`config.mk`:
```
export PLATFORM = ihp-sg13g2
export DESIGN_NAME = fm_am_modulator
export DESIGN_NICKNAME = d
export VERILOG_FILES = /design/src/rtl/mod_pkg.sv /design/src/rtl/nco_core.sv /design/src/rtl/fm_am_modulator.sv
export SDC_FILE = /design/constraint.sdc
export NUM_CORES = 1
export LEC_CHECK = 0
export BUFFER_PORTS_ARGS = -buffer_cell sg13g2_buf_2
export CAP_MARGIN = 10
export CORE_ASPECT_RATIO = 0.75
export CORE_MARGIN = 25
export CORE_UTILIZATION = 55
export DETAILED_ROUTE_END_ITERATION = 7
export PLACE_DENSITY_LB_ADDON = 0.05
export SYNTH_ARGS = -nofsm -noshare
export SYNTH_HDL_FRONTEND = slang
export SYNTH_SLANG_ARGS = --single-unit
```
`constraint.sdc`:
```
create_clock -name clk -period 4.4 [get_ports clk]
set_input_delay 0.66 -clock clk [delete_from_list [all_inputs] [get_ports clk]]
set_output_delay 0.66 -clock clk [all_outputs]
set_load 0.005 [all_outputs]
```
`src/rtl/mod_pkg.sv`:
```
// mod_pkg: shared types and default parameter values for fm_am_modulator.
package mod_pkg;

   // Output mode, encoded exactly as presented on the mode input.
   typedef enum logic [1:0] {
      MODE_PASS = 2'b00,
      MODE_FM   = 2'b01,
      MODE_AM   = 2'b10,
      MODE_MUTE = 2'b11
   } mode_e;

   // Configuration-sequencing states.
   typedef enum logic [1:0] {
      ST_WARMUP  = 2'b00,
      ST_RUN     = 2'b01,
      ST_PENDING = 2'b10
   } state_e;

   localparam int DEF_OUT_W     = 8;
   localparam int DEF_PHASE_W   = 32;
   localparam int DEF_LUT_AW    = 8;
   localparam int DEF_DEV_SHIFT = 8;

endpackage

```
`src/rtl/nco_core.sv`:
```
// nco_core: phase accumulator (stage 1) feeding a registered sine lookup
// (stage 2). wrap_o marks the enabled cycle whose add carries out of the
// accumulator's top bit.
module nco_core #(
   parameter int PHASE_W = 32,
   parameter int LUT_AW  = 8,
   parameter int OUT_W   = 8
) (
   input  logic                    clk,
   input  logic                    reset_n,
   input  logic                    en_i,
   input  logic [PHASE_W-1:0]      tune_i,
   output logic                    wrap_o,
   output logic signed [OUT_W-1:0] sine_o
);

   localparam int HALF   = 2 ** (LUT_AW - 1);
   localparam int PEAK   = 2 ** (OUT_W - 1) - 1;
   localparam int SHIFT  = 2 * LUT_AW - 4;
   localparam int PROD_W = 2 * LUT_AW + OUT_W;

   // Sine table addressed by the top LUT_AW phase bits. Each half period is
   // the parabola 4*x*(HALF-x)*PEAK/HALF^2, so a quarter-period address gives
   // exactly +/-PEAK and the table needs no stored contents.
   function automatic logic signed [OUT_W-1:0] sine_lut(input logic [LUT_AW-1:0] addr);
      logic [PROD_W-1:0] x;
      logic [PROD_W-1:0] xc;
      logic [PROD_W-1:0] prod;
      logic [OUT_W-1:0]  mag;
      x    = PROD_W'(addr[LUT_AW-2:0]);
      xc   = PROD_W'(HALF) - x;
      prod = (x * xc * PROD_W'(PEAK)) >> SHIFT;
      mag  = OUT_W'(prod);
      return addr[LUT_AW-1] ? -mag : mag;
   endfunction

   logic [PHASE_W-1:0]      phase_q, phase_d;
   logic                    carry;
   logic signed [OUT_W-1:0] sine_q;

   // Next phase and its carry out; the sum wraps modulo 2^PHASE_W.
   always_comb begin
      {carry, phase_d} = {1'b0, phase_q} + {1'b0, tune_i};
   end

   // Stage 1 accumulate and stage 2 lookup, both frozen while en_i is low.
   always_ff @(posedge clk or negedge reset_n) begin
      if (!reset_n) begin
         phase_q <= '0;
         sine_q  <= '0;
      end else if (en_i) begin
         // NOTE: non-blocking, so the lookup sees the phase from before this edge.
         phase_q <= phase_d;
         sine_q  <= sine_lut(phase_q[PHASE_W-1 -: LUT_AW]);
      end
   end

   assign wrap_o = en_i & carry;
   assign sine_o = sine_q;

endmodule

```
`src/rtl/fm_am_modulator.sv`:
```
// fm_am_modulator: message and carrier NCOs with passthrough / FM / AM /
// mute output selection and phase-continuous reconfiguration that takes
// effect on a message-oscillator wrap.
// Optional feature: define FM_AM_MODULATOR_AM_EN to build the AM multiplier;
// without it mode 10 outputs silence like mode 11.
module fm_am_modulator
   import mod_pkg::*;
#(
   parameter int OUT_W     = DEF_OUT_W,
   parameter int PHASE_W   = DEF_PHASE_W,
   parameter int LUT_AW    = DEF_LUT_AW,
   parameter int DEV_SHIFT = DEF_DEV_SHIFT
) (
   input  logic                    clk,
   input  logic                    reset_n,
   input  logic                    en,
   input  logic [1:0]              mode,
   input  logic [PHASE_W-1:0]      msg_ctrl,
   input  logic [PHASE_W-1:0]      carrier_base,
   input  logic                    cfg_load,
   output logic                    cfg_pending,
   output logic signed [OUT_W-1:0] sample_out,
   output logic                    sample_valid
);

   state_e                  state_q, state_d;
   logic                    warm_cnt_q, warm_cnt_d;
   logic                    warm_cap_q, warm_cap_d;
   logic                    apply;
   mode_e                   mode_q, mode_d, sh_mode_q, sh_mode_d;
   logic [PHASE_W-1:0]      msg_tune_q, msg_tune_d, sh_msg_q, sh_msg_d;
   logic [PHASE_W-1:0]      car_base_q, car_base_d, sh_car_q, sh_car_d;
   logic [PHASE_W-1:0]      msg_ext, fm_dev, car_tune;
   logic signed [OUT_W-1:0] msg_sine, car_sine;
   logic signed [OUT_W-1:0] sample_q, sample_d;
   logic                    msg_wrap;
   logic                    car_wrap_unused;

   // FSM state register plus the warm-up bookkeeping that travels with it.
   always_ff @(posedge clk or negedge reset_n) begin
      if (!reset_n) begin
         state_q    <= ST_WARMUP;
         warm_cnt_q <= 1'b0;
         warm_cap_q <= 1'b0;
      end else begin
         state_q    <= state_d;
         warm_cnt_q <= warm_cnt_d;
         warm_cap_q <= warm_cap_d;
      end
   end

   // FSM next state: leave warm-up after two enabled cycles, apply a pending
   // configuration on the message wrap.
   always_comb begin
      // NOTE: every output defaulted first so no path leaves one unassigned (no latch).
      state_d    = state_q;
      warm_cnt_d = warm_cnt_q;
      warm_cap_d = warm_cap_q;
      apply      = 1'b0;
      unique case (state_q)
         ST_WARMUP: begin
            if (cfg_load) warm_cap_d = 1'b1;
            if (en) begin
               if (warm_cnt_q) begin
                  state_d    = ST_RUN;
                  apply      = 1'b1;
                  warm_cap_d = 1'b0;
               end else begin
                  warm_cnt_d = 1'b1;
               end
            end
         end
         ST_RUN:     if (cfg_load) state_d = ST_PENDING;
         ST_PENDING: if (msg_wrap) begin
            state_d = ST_RUN;
            apply   = 1'b1;
         end
         default:    state_d = ST_WARMUP;
      endcase
   end

   // FSM outputs: pending flag and the valid qualifier gated by en.
   always_comb begin
      cfg_pending  = (state_q == ST_PENDING) || warm_cap_q;
      sample_valid = en && (state_q != ST_WARMUP);
   end

   // Shadow capture on cfg_load; the latest capture (even in the apply cycle) wins.
   always_comb begin
      sh_mode_d  = cfg_load ? mode_e'(mode) : sh_mode_q;
      sh_msg_d   = cfg_load ? msg_ctrl      : sh_msg_q;
      sh_car_d   = cfg_load ? carrier_base  : sh_car_q;
      mode_d     = apply ? sh_mode_d : mode_q;
      msg_tune_d = apply ? sh_msg_d  : msg_tune_q;
      car_base_d = apply ? sh_car_d  : car_base_q;
   end

   // Shadow and active configuration registers; accumulators are never touched here.
   always_ff @(posedge clk or negedge reset_n) begin
      if (!reset_n) begin
         sh_mode_q  <= MODE_MUTE;
         sh_msg_q   <= '0;
         sh_car_q   <= '0;
         mode_q     <= MODE_MUTE;
         msg_tune_q <= '0;
         car_base_q <= '0;
      end else begin
         sh_mode_q  <= sh_mode_d;
         sh_msg_q   <= sh_msg_d;
         sh_car_q   <= sh_car_d;
         mode_q     <= mode_d;
         msg_tune_q <= msg_tune_d;
         car_base_q <= car_base_d;
      end
   end

   // Carrier tuning: centre frequency, plus the sign-extended scaled message in FM.
   always_comb begin
      msg_ext  = {{(PHASE_W-OUT_W){msg_sine[OUT_W-1]}}, msg_sine};
      fm_dev   = msg_ext << DEV_SHIFT;
      car_tune = car_base_q;
      if (mode_q == MODE_FM) car_tune = car_base_q + fm_dev;
   end

   nco_core #(.PHASE_W(PHASE_W), .LUT_AW(LUT_AW), .OUT_W(OUT_W)) u_msg (
      .clk     (clk),
      .reset_n (reset_n),
      .en_i    (en),
      .tune_i  (msg_tune_q),
      .wrap_o  (msg_wrap),
      .sine_o  (msg_sine)
   );

   nco_core #(.PHASE_W(PHASE_W), .LUT_AW(LUT_AW), .OUT_W(OUT_W)) u_car (
      .clk     (clk),
      .reset_n (reset_n),
      .en_i    (en),
      .tune_i  (car_tune),
      .wrap_o  (car_wrap_unused),
      .sine_o  (car_sine)
   );

`ifdef FM_AM_MODULATOR_AM_EN
   logic signed [OUT_W:0]   msg_off;
   logic signed [2*OUT_W:0] am_prod;
   logic [OUT_W-1:0]        am_sample;
   logic                    am_unused;

   // AM: carrier times (message + 2^(OUT_W-1)), arithmetic shift right by OUT_W.
   always_comb begin
      msg_off   = $signed({msg_sine[OUT_W-1], msg_sine})
                + $signed({2'b01, {(OUT_W-1){1'b0}}});
      am_prod   = (2*OUT_W+1)'(car_sine) * (2*OUT_W+1)'(msg_off);
      am_sample = am_prod[2*OUT_W-1:OUT_W];
   end

   assign am_unused = ^{am_prod[2*OUT_W], am_prod[OUT_W-1:0]};
`endif

   // Stage 3 output selection.
   always_comb begin
      sample_d = '0;
      unique case (mode_q)
         MODE_PASS: sample_d = msg_sine;
         MODE_FM:   sample_d = car_sine;
`ifdef FM_AM_MODULATOR_AM_EN
         MODE_AM:   sample_d = am_sample;
`endif
         default:   sample_d = '0;
      endcase
   end

   // Stage 3 register, frozen with the rest of the pipeline while en is low.
   always_ff @(posedge clk or negedge reset_n) begin
      if (!reset_n)  sample_q <= '0;
      else if (en)   sample_q <= sample_d;
   end

   assign sample_out = sample_q;

endmodule

```
* After elaboration in Yosys (flattened, before gate mapping)
Cells that the tools add are included.
** Operators by class
- Reductions and logical operators :: 7
- Equal/unequal tests :: 7
- Muxes and demuxes :: 19
- $mul :: 4
- Bitwise operators :: 1
- $add $sub $neg :: 7
** Operators by type and width (count)
- two-way mux 32 bit :: 3
- adder 32 bit :: 2
- multiplier 24 x 7 -> 20 bit, second input constant :: 2
- multiplier 7 x 24 -> 24 bit :: 2
- adder 32 x 32 -> 33 bit :: 1
- subtractor 8 x 7 -> 9 bit, first input constant :: 2
- two-way mux 8 bit :: 2
- negator 8 bit :: 2
- case mux 8 bit (2 select lines) :: 1
- two-way mux 2 bit :: 5
- != test 2 bit, second input constant :: 4
- two-way mux 1 bit :: 6
- case mux 2 bit (3 select lines) :: 1
- equality test 2 x 1 -> 1 bit, second input constant :: 2
- logical NOT 2 bit :: 2
- AND reduction 4 bit :: 1
- equality test 2 bit, second input constant :: 1
- case mux 1 bit (2 select lines) :: 1
- AND reduction 2 bit :: 1
- nonzero test 2 bit :: 1
- bitwise AND 1 bit :: 1
- logical AND 1 bit :: 1
- logical OR 1 bit :: 1
** Storage, ports and cells
- Input port bits :: 70
- Register bits :: 224

* Depth between registers and ports, before layout
Gate-level depths: netlist of run 1.
- Depth after elaboration :: 5
- Depth in mapped cells :: 38
- Gate-level depth less buffers :: 25

* Modules after synthesis
A second synthesis of run 1 with hierarchy kept.
** Second synthesis, totals
- Cells, all modules :: 2874
- Area, all modules :: 38467.5 um2
** By module, submodules not included
- nco_core :: area each 13178.3 um2, cells each 1166, seq. area each 1959.6 um2, instances 2
- fm_am_modulator :: area each 12111.0 um2, cells each 542, seq. area each 7054.4 um2, instances 1

* Worst setup path before layout of run 1
OpenSTA, ideal clock, no wires.
- Path type :: register -> register
- From :: register u_msg.phase_q[29]
- To :: register u_msg.sine_q[6] (netlist: u_msg.sine_o[6])
- Slack :: 0.467 ns
- Period minus slack after synthesis :: 3.933 ns
- Cell stages (with the launch flop) :: 34
- Setup time :: 0.124 ns
- Path buffers :: 8
- Required time :: 4.276 ns
- Arrival time :: 3.808 ns
- Cell sequence :: dfrbpq_1 buf_16 nor2b_1 buf_4 nand3b_1 nand4_1 xnor2_1 buf_4 a221oi_1 o21ai_1 buf_2 a21o_1 buf_4 a22oi_1 buf_8 nor2_2 a221oi_1 buf_4 xnor2_1 xnor2_1 xnor2_1 xor2_1 buf_2 a21oi_1 o21ai_1 a221oi_1 a22oi_1 a21o_2 mux2_1 mux2_2 o21ai_1 mux2_1 a21o_1 o21ai_1
** Between the ends
- Word-level cells in the longest chain between the ends :: 5
** RTL lines
- from (decl) :: line nco_core.sv:37 : logic [PHASE_W-1:0] phase_q, phase_d;
- from (signal assigned) :: line nco_core.sv:53 : phase_q <= phase_d;
- subtractor 8 x 7 -> 9 bit :: line nco_core.sv:31 : xc = PROD_W'(HALF) - x;
- multiplier 7 x 24 -> 24 bit (*) :: line nco_core.sv:32 : prod = (x * xc * PROD_W'(PEAK)) >> SHIFT;
- multiplier 24 x 7 -> 20 bit (*) :: line nco_core.sv:32
- negator 8 bit :: line nco_core.sv:34 : return addr[LUT_AW-1] ? -mag : mag;
- two-way mux 8 bit (*) :: line nco_core.sv:34
- to (signal assigned) :: line nco_core.sv:54 : sine_q <= sine_lut(phase_q[PHASE_W-1 -: LUT_AW]);
- to (decl) :: line nco_core.sv:39 : logic signed [OUT_W-1:0] sine_q;
Mark *: on every way between the ends. The rest lies on a longest branch, timed or not.
A chain may end at the register's enable or synchronous reset.

* Worst setup path after layout of run 1
Same ends and word-level chain as after synthesis.

==> qor.txt, run 1 <==
====================================================================================================
Launch instance of the worst min-delay path ...........................................   warm_cap_q
Internal power component ..............................................................      4.81 mW
Type of origin of the critical path ...................................................         flop
Final min period ......................................................................      4.24 ns
Total grt overflow ....................................................................            0
Number of antenna violations at the first check in global routing .....................            0
Class of the tightest hold or removal check ........................................... flop to flop
Setup TNS .............................................................................         0 ns
Layout cell share with drive strength beyond 1 ........................................        0.111
Total count of max-transition violations in the final report ..........................            0
Hold Buf Count CTS ....................................................................            0
Residual DRC count ....................................................................            0
Most frequent cells after synthesis ................................................... nand2_1 (295), o21ai_1 (267), nor2_1 (245), a21oi_1 (239), buf_1 (236)
Count of endpoints failing hold in the final timing report ............................            0
Die width .............................................................................       367 um
Crit share post-route .................................................................        0.963
Ratio of routed vias to standard cells ................................................         6.69
Headroom to the max-slew limit ........................................................        0.708
Slowest cell on the critical path .....................................................     dfrbpq_2
Required time at the worst-slack endpoint .............................................      4.53 ns
Fraction of post-synthesis cell area in the top cell type by area .....................        0.264
Total number of tap cells .............................................................            0
Deepest level of the CTS H-tree .......................................................            2
Mapped Area ...........................................................................    41600 um2
Cell Count Post-Placement .............................................................         3252
Max Freq ..............................................................................    0.236 GHz
Share of power burned in the clock network ............................................        0.264
Antenna diode count ...................................................................            0
Yosys top cell by area ................................................................     dfrbpq_1
Share of total power consumed by net switching ........................................        0.251
Clock skew after layout ...............................................................    0.0144 ns
TritonCTS clock tree ..................................................................         done
Syn Area/Cell .........................................................................     13.2 um2
Num Clock Sinks .......................................................................          224
Critical Setup Path Class ............................................................. flop to flop
Transition time at the pin with the least slew margin .................................     0.731 ns
Static leakage ........................................................................      2060 nW
Routed WL .............................................................................     92600 um
Half-perimeter wire length after placement ............................................     73400 um
Number of nets still failing antenna checks after routing .............................            0
Synth warn ............................................................................            1
First-pass GRT wire length ............................................................    142000 um
Metal3 wirelength from detailed routing ...............................................     43000 um
Total I/O pin count ...................................................................           80
CP most frequent cell .................................................................      xnor2_1
Wire length per cell ..................................................................      26.9 um
Clock-pin slew reported for the worst setup and hold paths after clock tree synthesis .      0.03 ns
Core Region ...........................................................................    74200 um2
Setup crit end kind ...................................................................         flop
Root Buffer ...........................................................................       buf_16
Run status ............................................................................ finished, final reports clean
Cell types with the largest area share after synthesis ................................ dfrbpq_1 (26%), mux2_1 (8.4%), xnor2_1 (7.9%)
Max rail drop VDD .....................................................................    0.00440 V
Largest net degree at the start of global routing .....................................            9
Area of the die .......................................................................   106000 um2
Chip Height ...........................................................................       288 um
Delay of the slowest cell on the worst path ...........................................      0.22 ns
Starting density of the core ..........................................................        0.560
Post-synth cell types .................................................................           41
Count of routing violations after the opening detailed-route iteration ................         1652
Part of the total power dissipated in sequential elements .............................        0.457
Mapped Nets ...........................................................................         3222
Final Setup Violations ................................................................            0
Seq/Total Area, Yosys .................................................................        0.264
Max-fanout violation count ............................................................            0
Leading cell type by number of instances after synthesis ..............................      nand2_1
Number of buffers and inverters on the critical path ..................................            6
Total vias in the final route .........................................................        23000
Worst skew pair latency ...............................................................      0.26 ns
Switching power of the nets ...........................................................      1.61 mW
Num rows ..............................................................................           62
RSZ-0062 raised after global routing ..................................................         true
Num CTS Buffers .......................................................................           33
Routability cong. .....................................................................        0.537
Launch point of the worst reg-to-reg path ............................................. u_msg.phase_q[29]
Max Cap Violations ....................................................................            0
Count of state elements after synthesis ...............................................          224
Number of cells produced by synthesis .................................................         3152
Critical path fanouts, max ............................................................            7
IO buf count ..........................................................................           79
Total length of routed Metal4 wires ...................................................      4350 um
Number of cells in the finished layout apart from fillers .............................         3441
Count of TritonRoute iterations in the first routing pass .............................            5
Gate power share ......................................................................        0.278
Global routing usage summed across all routing layers .................................        0.106
Power per Cell Area ...................................................................   143 nW/um2
CTS max path bufs .....................................................................            3
Area Growth Syn to Fin ................................................................        7.99%
Worst path top cell family by delay ................................................... compound AO/OA/AOI/OAI gates
Data arrival, critical path ...........................................................      4.36 ns
Flip-flop cell with the highest count after synthesis .................................     dfrbpq_1
Wire length the detailed router placed on Metal2 ......................................     45000 um
Crit path from ........................................................................ u_msg.phase_q[29]
NumNets Final .........................................................................         3513
Vias in the first global route ........................................................        22300
====================================================================================================
==> layout by cell type (no fill, tap or decap), types with 6 or more instances in the layout <==
cell type / n
buf_16: 33
nor2b_2: 15
xor2_1: 78
or2_1: 48
nand2b_2: 11
nand2_1: 285
a21o_2: 6
a21oi_1: 226
nor2_2: 16
nor3_1: 62
or4_1: 8
inv_2: 8
buf_4: 20
a22oi_1: 74
dfrbpq_2: 11
nand2b_1: 77
xnor2_1: 226
buf_8: 12
nor3_2: 8
buf_2: 183
buf_1: 459
mux2_1: 188
o21ai_1: 267
a21o_1: 60
nand4_1: 45
nor2_1: 237
or3_1: 16
nor2b_1: 56
and3_1: 24
nor4_1: 33
nand3_1: 109
nand3b_1: 30
a221oi_1: 84
a21oi_2: 23
inv_1: 68
nand2_2: 15
and4_1: 13
nor4_2: 10
dfrbpq_1: 213
and2_1: 73
==> repair_timing <==
action / 4_1_cts / 5_1_grt
resized for setup: 7 / 160
cloned: 0 / 0
setup buffers: 12 / 144
hold endpoints to repair: 0 / 0
setup endpoints to repair: 6 / 76
pin swaps: 10 / 137
==> kinds of logic after synthesis <==
group	after synthesis	share of synthesized area
AO/OA/AOI/OAI	740	0.183
flip-flops	224	0.264
buffers and inverters	494	0.109
AND/OR/NAND/NOR	1197	0.253
multiplexers	193	0.0843
XOR/XNOR	304	0.106
==> cell type report <==
cell class                      instances  area, um2
Fill cell                            4136      29400
Multi-Input combinational cell       2434      26400
Sequential cell                       224      11000
Timing Repair Buffer                  674       5560
Clock buffer                           33       1500
Inverter                               76        428
==> layer usage <==
| metal | vias to the layer above | part of all wire | GRT usage |
|---|---|---|---|
| Metal5 | - | 0.0023 | 0.000191 |
| Metal4 | 25 | 0.047 | 0.00252 |
| Metal3 | 788 | 0.46 | 0.184 |
| Metal2 | 10700 | 0.49 | 0.245 |
| Metal1 | 11500 | - | - |
==> registers in the layout, summed over array words and instances, names as in the netlist <==
signal         flops
sh_mode_q          2
state_q            2
mode_q             2
sh_msg_q          32
u_car.phase_q     32
warm_cnt_q         1
u_msg.sine_o       8
car_base_q        32
u_car.sine_o       8
sh_car_q          32
warm_cap_q         1
msg_tune_q        32
sample_out         8
u_msg.phase_q     32
==> metrics by stage <==
step           utilization  setup slack [ns]  hold slack (ns)  area, um2  total power, mW
6_report             0.604             0.164            0.282      44900             6.43
5_1_grt              0.604            -0.135            0.298      44900             6.70
4_1_cts              0.582           0.00498            0.282      43200             6.31
3_5_place_dp         0.560           -0.0786            0.272      41500             4.60
3_3_place_gp         0.560           -0.0141            0.270      41500             4.57
2_1_floorplan            -             0.467            0.259      41600             4.27
==> worst paths after layout <==
check	endpoint	slack [ns]	depth (start not counted)
worst max-delay path	u_msg.sine_o[6]	0.16	30
worst min register to register	warm_cap_q	0.28	2
worst min-delay path	warm_cap_q	0.28	2
min in group asynchronous	u_msg.phase_q[10]	0.81	2
worst max register to register	u_msg.sine_o[6]	0.16	30
max in group asynchronous	sh_msg_q[30]	2.54	6
==> power by group through the flow <==
stage	clock [mW]	sequential, mW	combinational, mW
3_3_place_gp	0	2.96	1.61
2_1_floorplan	0	2.93	1.34
4_1_cts	1.72	2.94	1.65
6_report	1.70	2.94	1.79
3_5_place_dp	0	2.96	1.64
5_1_grt	1.79	2.95	1.96
==> worst register-to-register path, delay by kind of cell (launching register included) <==
kind	cells	stage delay, ns
compound gates	9	1.18
xor+xnor	7	0.84
buf+inv	6	0.73
mux	4	0.57
simple gates	4	0.53
flops	1	0.22
(Power assumes the default switching activity.)
==> inputs of run 2 (changes only) <==
--- a/config.mk
+++ b/config.mk
@@ -5,9 +5,10 @@
 export SDC_FILE = /design/constraint.sdc
 export NUM_CORES = 1
 export LEC_CHECK = 0
+export ABC_CLOCK_PERIOD_IN_PS = 4400
 export BUFFER_PORTS_ARGS = -buffer_cell sg13g2_buf_2
 export CAP_MARGIN = 10
-export CORE_ASPECT_RATIO = 0.75
+export CORE_ASPECT_RATIO = 0.5
 export CORE_MARGIN = 25
 export CORE_UTILIZATION = 55
 export DETAILED_ROUTE_END_ITERATION = 7
==> constraint.sdc (replaced) <==
create_clock -name clk -period 4.4 [get_ports clk]
set_input_delay 0.66 -clock clk [delete_from_list [all_inputs] [get_ports clk]]
set_output_delay 0.66 -clock clk [all_outputs]
set_load 0.01 [all_outputs]
==> run 2 against run 1 <==
  * Clock skew shrank 0.0025 ns
  * Clock power is essentially flat
  * Worst setup slack lost 0.048 ns
  * Hold slack lost 0.0042 ns
  * Non-clock buffer count grew 40
  * Global-route usage shrank 0.51 points
  * Power grew 0.66%
  * Register-to-register slack lost 0.05 ns
  * Final cell count grew 1.2%
  * Fmax shrank 1.1%
==> qor.txt, run 2 (same netlist as run 1, synthesis figures left out) <==
====================================================================================================
Filler Cells Inserted .................................................................         4164
Data arrival, critical path ...........................................................      4.41 ns
Setup slack after layout ..............................................................     0.117 ns
CTS max path bufs .....................................................................            3
Power per Cell Area ...................................................................   143 nW/um2
CP most frequent cell .................................................................     a221oi_1
Vias in the first global route ........................................................        21600
Required time at the worst-slack endpoint .............................................      4.53 ns
Wire length per cell ..................................................................      25.5 um
Chip Height ...........................................................................       244 um
Metal4 track demand over resource in global routing ...................................      0.00330
Critical path fanouts, max ............................................................            8
Root Buffer ...........................................................................       buf_16
Area Growth Syn to Fin ................................................................        8.89%
Core Region ...........................................................................    74800 um2
Residual DRC count ....................................................................            0
Total I/O pin count ...................................................................           80
Number of buffers and inverters on the critical path ..................................            5
Worst setup timing slack at the placement stage .......................................   -0.0266 ns
Number of nets still failing antenna checks after routing .............................            0
Die width .............................................................................       439 um
GR Util Metal2 ........................................................................        0.258
Setup TNS .............................................................................         0 ns
Min Hold Slack ........................................................................     0.278 ns
Max-fanout violation count ............................................................            0
Global routing usage summed across all routing layers .................................        0.101
Clock-pin slew reported for the worst setup and hold paths after clock tree synthesis .      0.03 ns
Delay of the slowest cell on the worst path ...........................................      0.30 ns
Type of origin of the critical path ...................................................         flop
Ratio of routed vias to standard cells ................................................         6.55
Total grt overflow ....................................................................            0
Max rail drop VDD .....................................................................    0.00995 V
Half-perimeter wire length after placement ............................................     69400 um
Static leakage ........................................................................      2080 nW
Total count of max-transition violations in the final report ..........................            0
Starting density of the core ..........................................................        0.556
RSZ-0062 raised after global routing ..................................................         true
Commonest cells after routing, fill and taps aside .................................... buf_1 (506), nand2_1 (282), o21ai_1 (267), nor2_1 (239), xnor2_1 (226)
Total number of tap cells .............................................................            0
Total vias in the final route .........................................................        22800
Area of the die .......................................................................   107000 um2
Headroom to the max-slew limit ........................................................        0.758
Worst skew pair latency ...............................................................      0.26 ns
Count of endpoints failing hold in the final timing report ............................            0
Number of antenna violations at the first check in global routing .....................            0
Most common cell after layout, fill and taps aside ....................................        buf_1
Final total power .....................................................................      6.47 mW
Transition time at the pin with the least slew margin .................................     0.606 ns
Largest net degree at the start of global routing .....................................            9
Slowest cell on the critical path .....................................................       xor2_1
Routed WL .............................................................................     88600 um
Clock skew after layout ...............................................................    0.0119 ns
IO buf count ..........................................................................           79
Count of routing violations after the opening detailed-route iteration ................         1611
Crit share post-route .................................................................        0.974
Finished Core Util ....................................................................        0.605
Metal3 Usage GRT ......................................................................        0.155
Num rows ..............................................................................           51
Count of TritonRoute iterations in the first routing pass .............................            5
Num CTS Buffers .......................................................................           33
NumNets Final .........................................................................         3553
First-pass GRT wire length ............................................................    136000 um
Max Cap Violations ....................................................................            0
Num Clock Sinks .......................................................................          224
Run status ............................................................................ finished, final reports clean
Final min period ......................................................................      4.28 ns
Setup crit end kind ...................................................................         flop
Layout cell share with drive strength beyond 1 ........................................        0.107
Reg2reg setup slack ...................................................................      0.12 ns
Antenna diode count ...................................................................            0
Final Setup Violations ................................................................            0
Deepest level of the CTS H-tree .......................................................            2
Worst path top cell family by delay ................................................... compound AO/OA/AOI/OAI gates
Routability cong. .....................................................................        0.499
Max Freq ..............................................................................    0.233 GHz
TritonCTS clock tree ..................................................................         done
Class of the tightest hold or removal check ........................................... flop to flop
Critical Setup Path Class ............................................................. flop to flop
Layer carrying the most global-route usage ............................................       Metal2
====================================================================================================
run 2: stage by stage:
step,cells,instance area [um2]
3_5_place_dp,3280,41800
3_3_place_gp,3280,41800
5_1_grt,3481,45300
4_1_cts,3322,43400
2_1_floorplan,3152,41600
6_report,3481,45300
run 2: where the power goes:
group | total (mW) | switching, mW | internal, mW
Sequential | 2.94 | 0.0498 | 2.89
Combinational | 1.83 | 0.961 | 0.867
Clock | 1.70 | 0.606 | 1.09
run 2: routing by layer:
metal / routed length (um) / vias up / part of all wire
Metal3: 36700 / 762 / 0.41
Metal1: - / 11600 / -
Metal5: 86 / - / 0.00097
Metal2: 47000 / 10400 / 0.53
Metal4: 4820 / 14 / 0.054
run 2: area by class of cell:
type	count	area (um2)	area share
repair buffers	714	5970	0.132
clock buffers	33	1500	0.0331
multi-input cells	2434	26400	0.583
inverters	76	423	0.00934
flip-flops and latches	224	11000	0.243
run 2: worst paths after layout:
kind,start,endpoint,cells past startpoint
worst max-delay path,u_msg.phase_q[29],u_msg.sine_o[6],29
worst min-delay path,u_car.phase_q[9],u_car.phase_q[9],1
worst max register to register,u_msg.phase_q[29],u_msg.sine_o[6],29
worst min register to register,u_car.phase_q[9],u_car.phase_q[9],1
max in group asynchronous,reset_n,u_msg.sine_o[0],6
min in group asynchronous,reset_n,sh_msg_q[4],1
run 2: worst reg2reg max path: cells and delay by family, from the launching register on:
kind,cells,stage delay [ns]
buffers and inverters,5,0.61
AND/OR/NAND/NOR,4,0.54
XOR/XNOR,3,0.56
multiplexers,3,0.40
AO/OA/AOI/OAI,14,1.85
flip-flops,1,0.20
run 2: repair_timing:
item,CTS,global route
resized for setup,2,152
setup endpoints to repair,8,81
setup buffers,9,159
hold buffers,0,0
pin swaps,9,144
==> inputs of run 3 (changes only) <==
--- a/config.mk
+++ b/config.mk
@@ -15,4 +15,5 @@
 export PLACE_DENSITY_LB_ADDON = 0.05
 export SYNTH_ARGS = -nofsm -noshare
 export SYNTH_HDL_FRONTEND = slang
+export SYNTH_HIERARCHICAL = 1
 export SYNTH_SLANG_ARGS = --single-unit
==> run 3 against run 2 <==
  * Sequential cell count is the same
  * Clock skew shrank 0.0062 ns
  * Final cell count shrank 8.6%
  * Die area shrank 6.3%
  * Count of clock-buffer cells in the layout is the same
  * Synthesized area shrank 7.5%
  * Cell area shrank 7.3%
  * Global-route usage shrank 0.29 points
  * First-iteration DRC count shrank 17%
==> qor.txt, run 3 <==
====================================================================================================
Count of TritonRoute iterations in the first routing pass .............................            5
Worst hold path stage count ...........................................................            1
Max Freq ..............................................................................    0.244 GHz
Routed WL .............................................................................     78500 um
TritonCTS clock tree ..................................................................         done
Routability cong. .....................................................................        0.495
Count of endpoints failing hold in the final timing report ............................            0
Min Hold Slack ........................................................................     0.278 ns
Critical path fanouts, max ............................................................            8
IO buf count ..........................................................................           79
Layout cell share with drive strength beyond 1 ........................................       0.0798
Total length of routed Metal4 wires ...................................................      2610 um
Max-fanout violation count ............................................................            0
Num CTS Buffers .......................................................................           33
Setup crit end kind ...................................................................         flop
Total count of max-transition violations in the final report ..........................            0
Residual DRC count ....................................................................            0
Half-perimeter wire length after placement ............................................     62600 um
Commonest cells after routing, fill and taps aside .................................... buf_1 (372), nand2_1 (262), nor2_1 (259), o21ai_1 (259), xnor2_1 (240)
Data arrival, critical path ...........................................................      4.23 ns
Mapped Area ...........................................................................    38400 um2
Total vias in the final route .........................................................        20600
Filler Cells Inserted .................................................................         3827
Most common cell after layout, fill and taps aside ....................................        buf_1
Core Region ...........................................................................    69100 um2
Number of cells produced by synthesis .................................................         2870
Number of antenna violations at the first check in global routing .....................            0
Delay of the slowest cell on the worst path ...........................................      0.29 ns
Worst skew pair latency ...............................................................      0.25 ns
Number of nets still failing antenna checks after routing .............................            0
Transition time at the pin with the least slew margin .................................     0.532 ns
Launch instance of the worst min-delay path ........................................... u_car/phase_q[31]
Type of origin of the critical path ...................................................         flop
Synth warn ............................................................................            5
Metal3 wirelength from detailed routing ...............................................     33700 um
Mapped Nets ...........................................................................         2940
Wire length per cell ..................................................................      24.7 um
Area of the die .......................................................................   100000 um2
Die width .............................................................................       424 um
Num rows ..............................................................................           49
Antenna diode count ...................................................................            0
Clock skew after layout ...............................................................   0.00562 ns
RSZ-0062 raised after global routing ..................................................         true
Largest net degree at the start of global routing .....................................            9
Wire length the detailed router placed on Metal2 ......................................     42200 um
Register-to-Register Path Depth .......................................................           27
CTS max path bufs .....................................................................            3
Reg2reg setup slack ...................................................................      0.29 ns
Num Clock Sinks .......................................................................          224
Vias in the first global route ........................................................        20000
Crit share post-route .................................................................        0.933
Headroom to the max-slew limit ........................................................        0.788
Root Buffer ...........................................................................       buf_16
Syn Area/Cell .........................................................................     13.4 um2
Launch point of the worst reg-to-reg path ............................................. u_msg/phase_q[27]
Terminating pin of the worst hold path ................................................ u_car/phase_q[31]
Required time at the worst-slack endpoint .............................................      4.53 ns
Worst setup timing slack at the placement stage .......................................    -0.129 ns
Total number of tap cells .............................................................            0
Clock-pin slew reported for the worst setup and hold paths after clock tree synthesis .      0.03 ns
First-pass GRT wire length ............................................................    124000 um
Number of buffers and inverters on the critical path ..................................            5
Starting density of the core ..........................................................        0.556
Reg-to-reg endpoint ................................................................... u_msg/sine_o[3]
CP most frequent cell .................................................................     a221oi_1
Total I/O pin count ...................................................................           80
Deepest level of the CTS H-tree .......................................................            2
Ratio of routed vias to standard cells ................................................         6.48
Final Setup Violations ................................................................            0
Max Cap Violations ....................................................................            0
NumNets Final .........................................................................         3253
Slowest cell on the critical path .....................................................     dfrbpq_1
Critical Setup Path Class ............................................................. flop to flop
Worst path top cell family by delay ................................................... compound AO/OA/AOI/OAI gates
Class of the tightest hold or removal check ........................................... flop to flop
Hold Buf Count CTS ....................................................................            0
Setup slack after layout ..............................................................     0.294 ns
Count of routing violations after the opening detailed-route iteration ................         1332
Chip Height ...........................................................................       237 um
Global routing usage summed across all routing layers .................................       0.0984
Total grt overflow ....................................................................            0
Run status ............................................................................ finished, final reports clean
Final min period ......................................................................      4.11 ns
Area Growth Syn to Fin ................................................................        9.15%
====================================================================================================
==> run 3: worst max path at each step <==
stage                 startpoint         endpoint  slack, ns  cells after the start
6_report       u_msg/phase_q[27]  u_msg/sine_o[3]       0.29                     27
5_1_grt        u_car/phase_q[24]  u_car/sine_o[4]      -0.06                     28
4_1_cts            msg_tune_q[1]   car_base_q[28]      0.003                     25
3_5_place_dp       msg_tune_q[1]   car_base_q[29]      -0.13                     24
3_3_place_gp       msg_tune_q[1]    car_base_q[3]      -0.07                     24
2_1_floorplan  u_msg/phase_q[29]  u_msg/sine_o[3]       0.63                     24
==> run 3: repair_timing <==
action	4_1_cts	5_1_grt
setup buffers	1	104
cloned	0	0
pin swaps	1	82
endpoints found under the setup margin	51	81
gates resized for setup	0	62
endpoints found under the hold margin	0	0
==> run 3: cell type report <==
type                            instances  area, um2  area share
Sequential cell                       224      11000       0.262
Timing Repair Buffer                  532       4280       0.102
Inverter                              101        562      0.0134
Multi-Input combinational cell       2291      24600       0.587
Clock buffer                           33       1500      0.0357
==> run 3: metrics by stage <==
step	cell area, um2	util	cells	TNS, ns
final	42000	0.607	3181	0
after global routing	42000	0.607	3181	-0.225
after CTS	40900	0.592	3077	0
after detailed placement	39400	0.570	3043	-3.63
after global placement	39400	0.570	3043	-1.34
after floorplan	38400	-	2870	0
==> run 3: metal layers <==
metal,vias to the layer above,track usage,share of wire
Metal5,-,0,0.00046
Metal3,493,0.154,0.43
Metal2,9415,0.248,0.54
Metal1,10700,-,-
Metal4,4,0.000597,0.033
Power of run 3 is not shown: default switching activity piles up to over one toggle a cycle in this logic, so the estimate is an artifact.
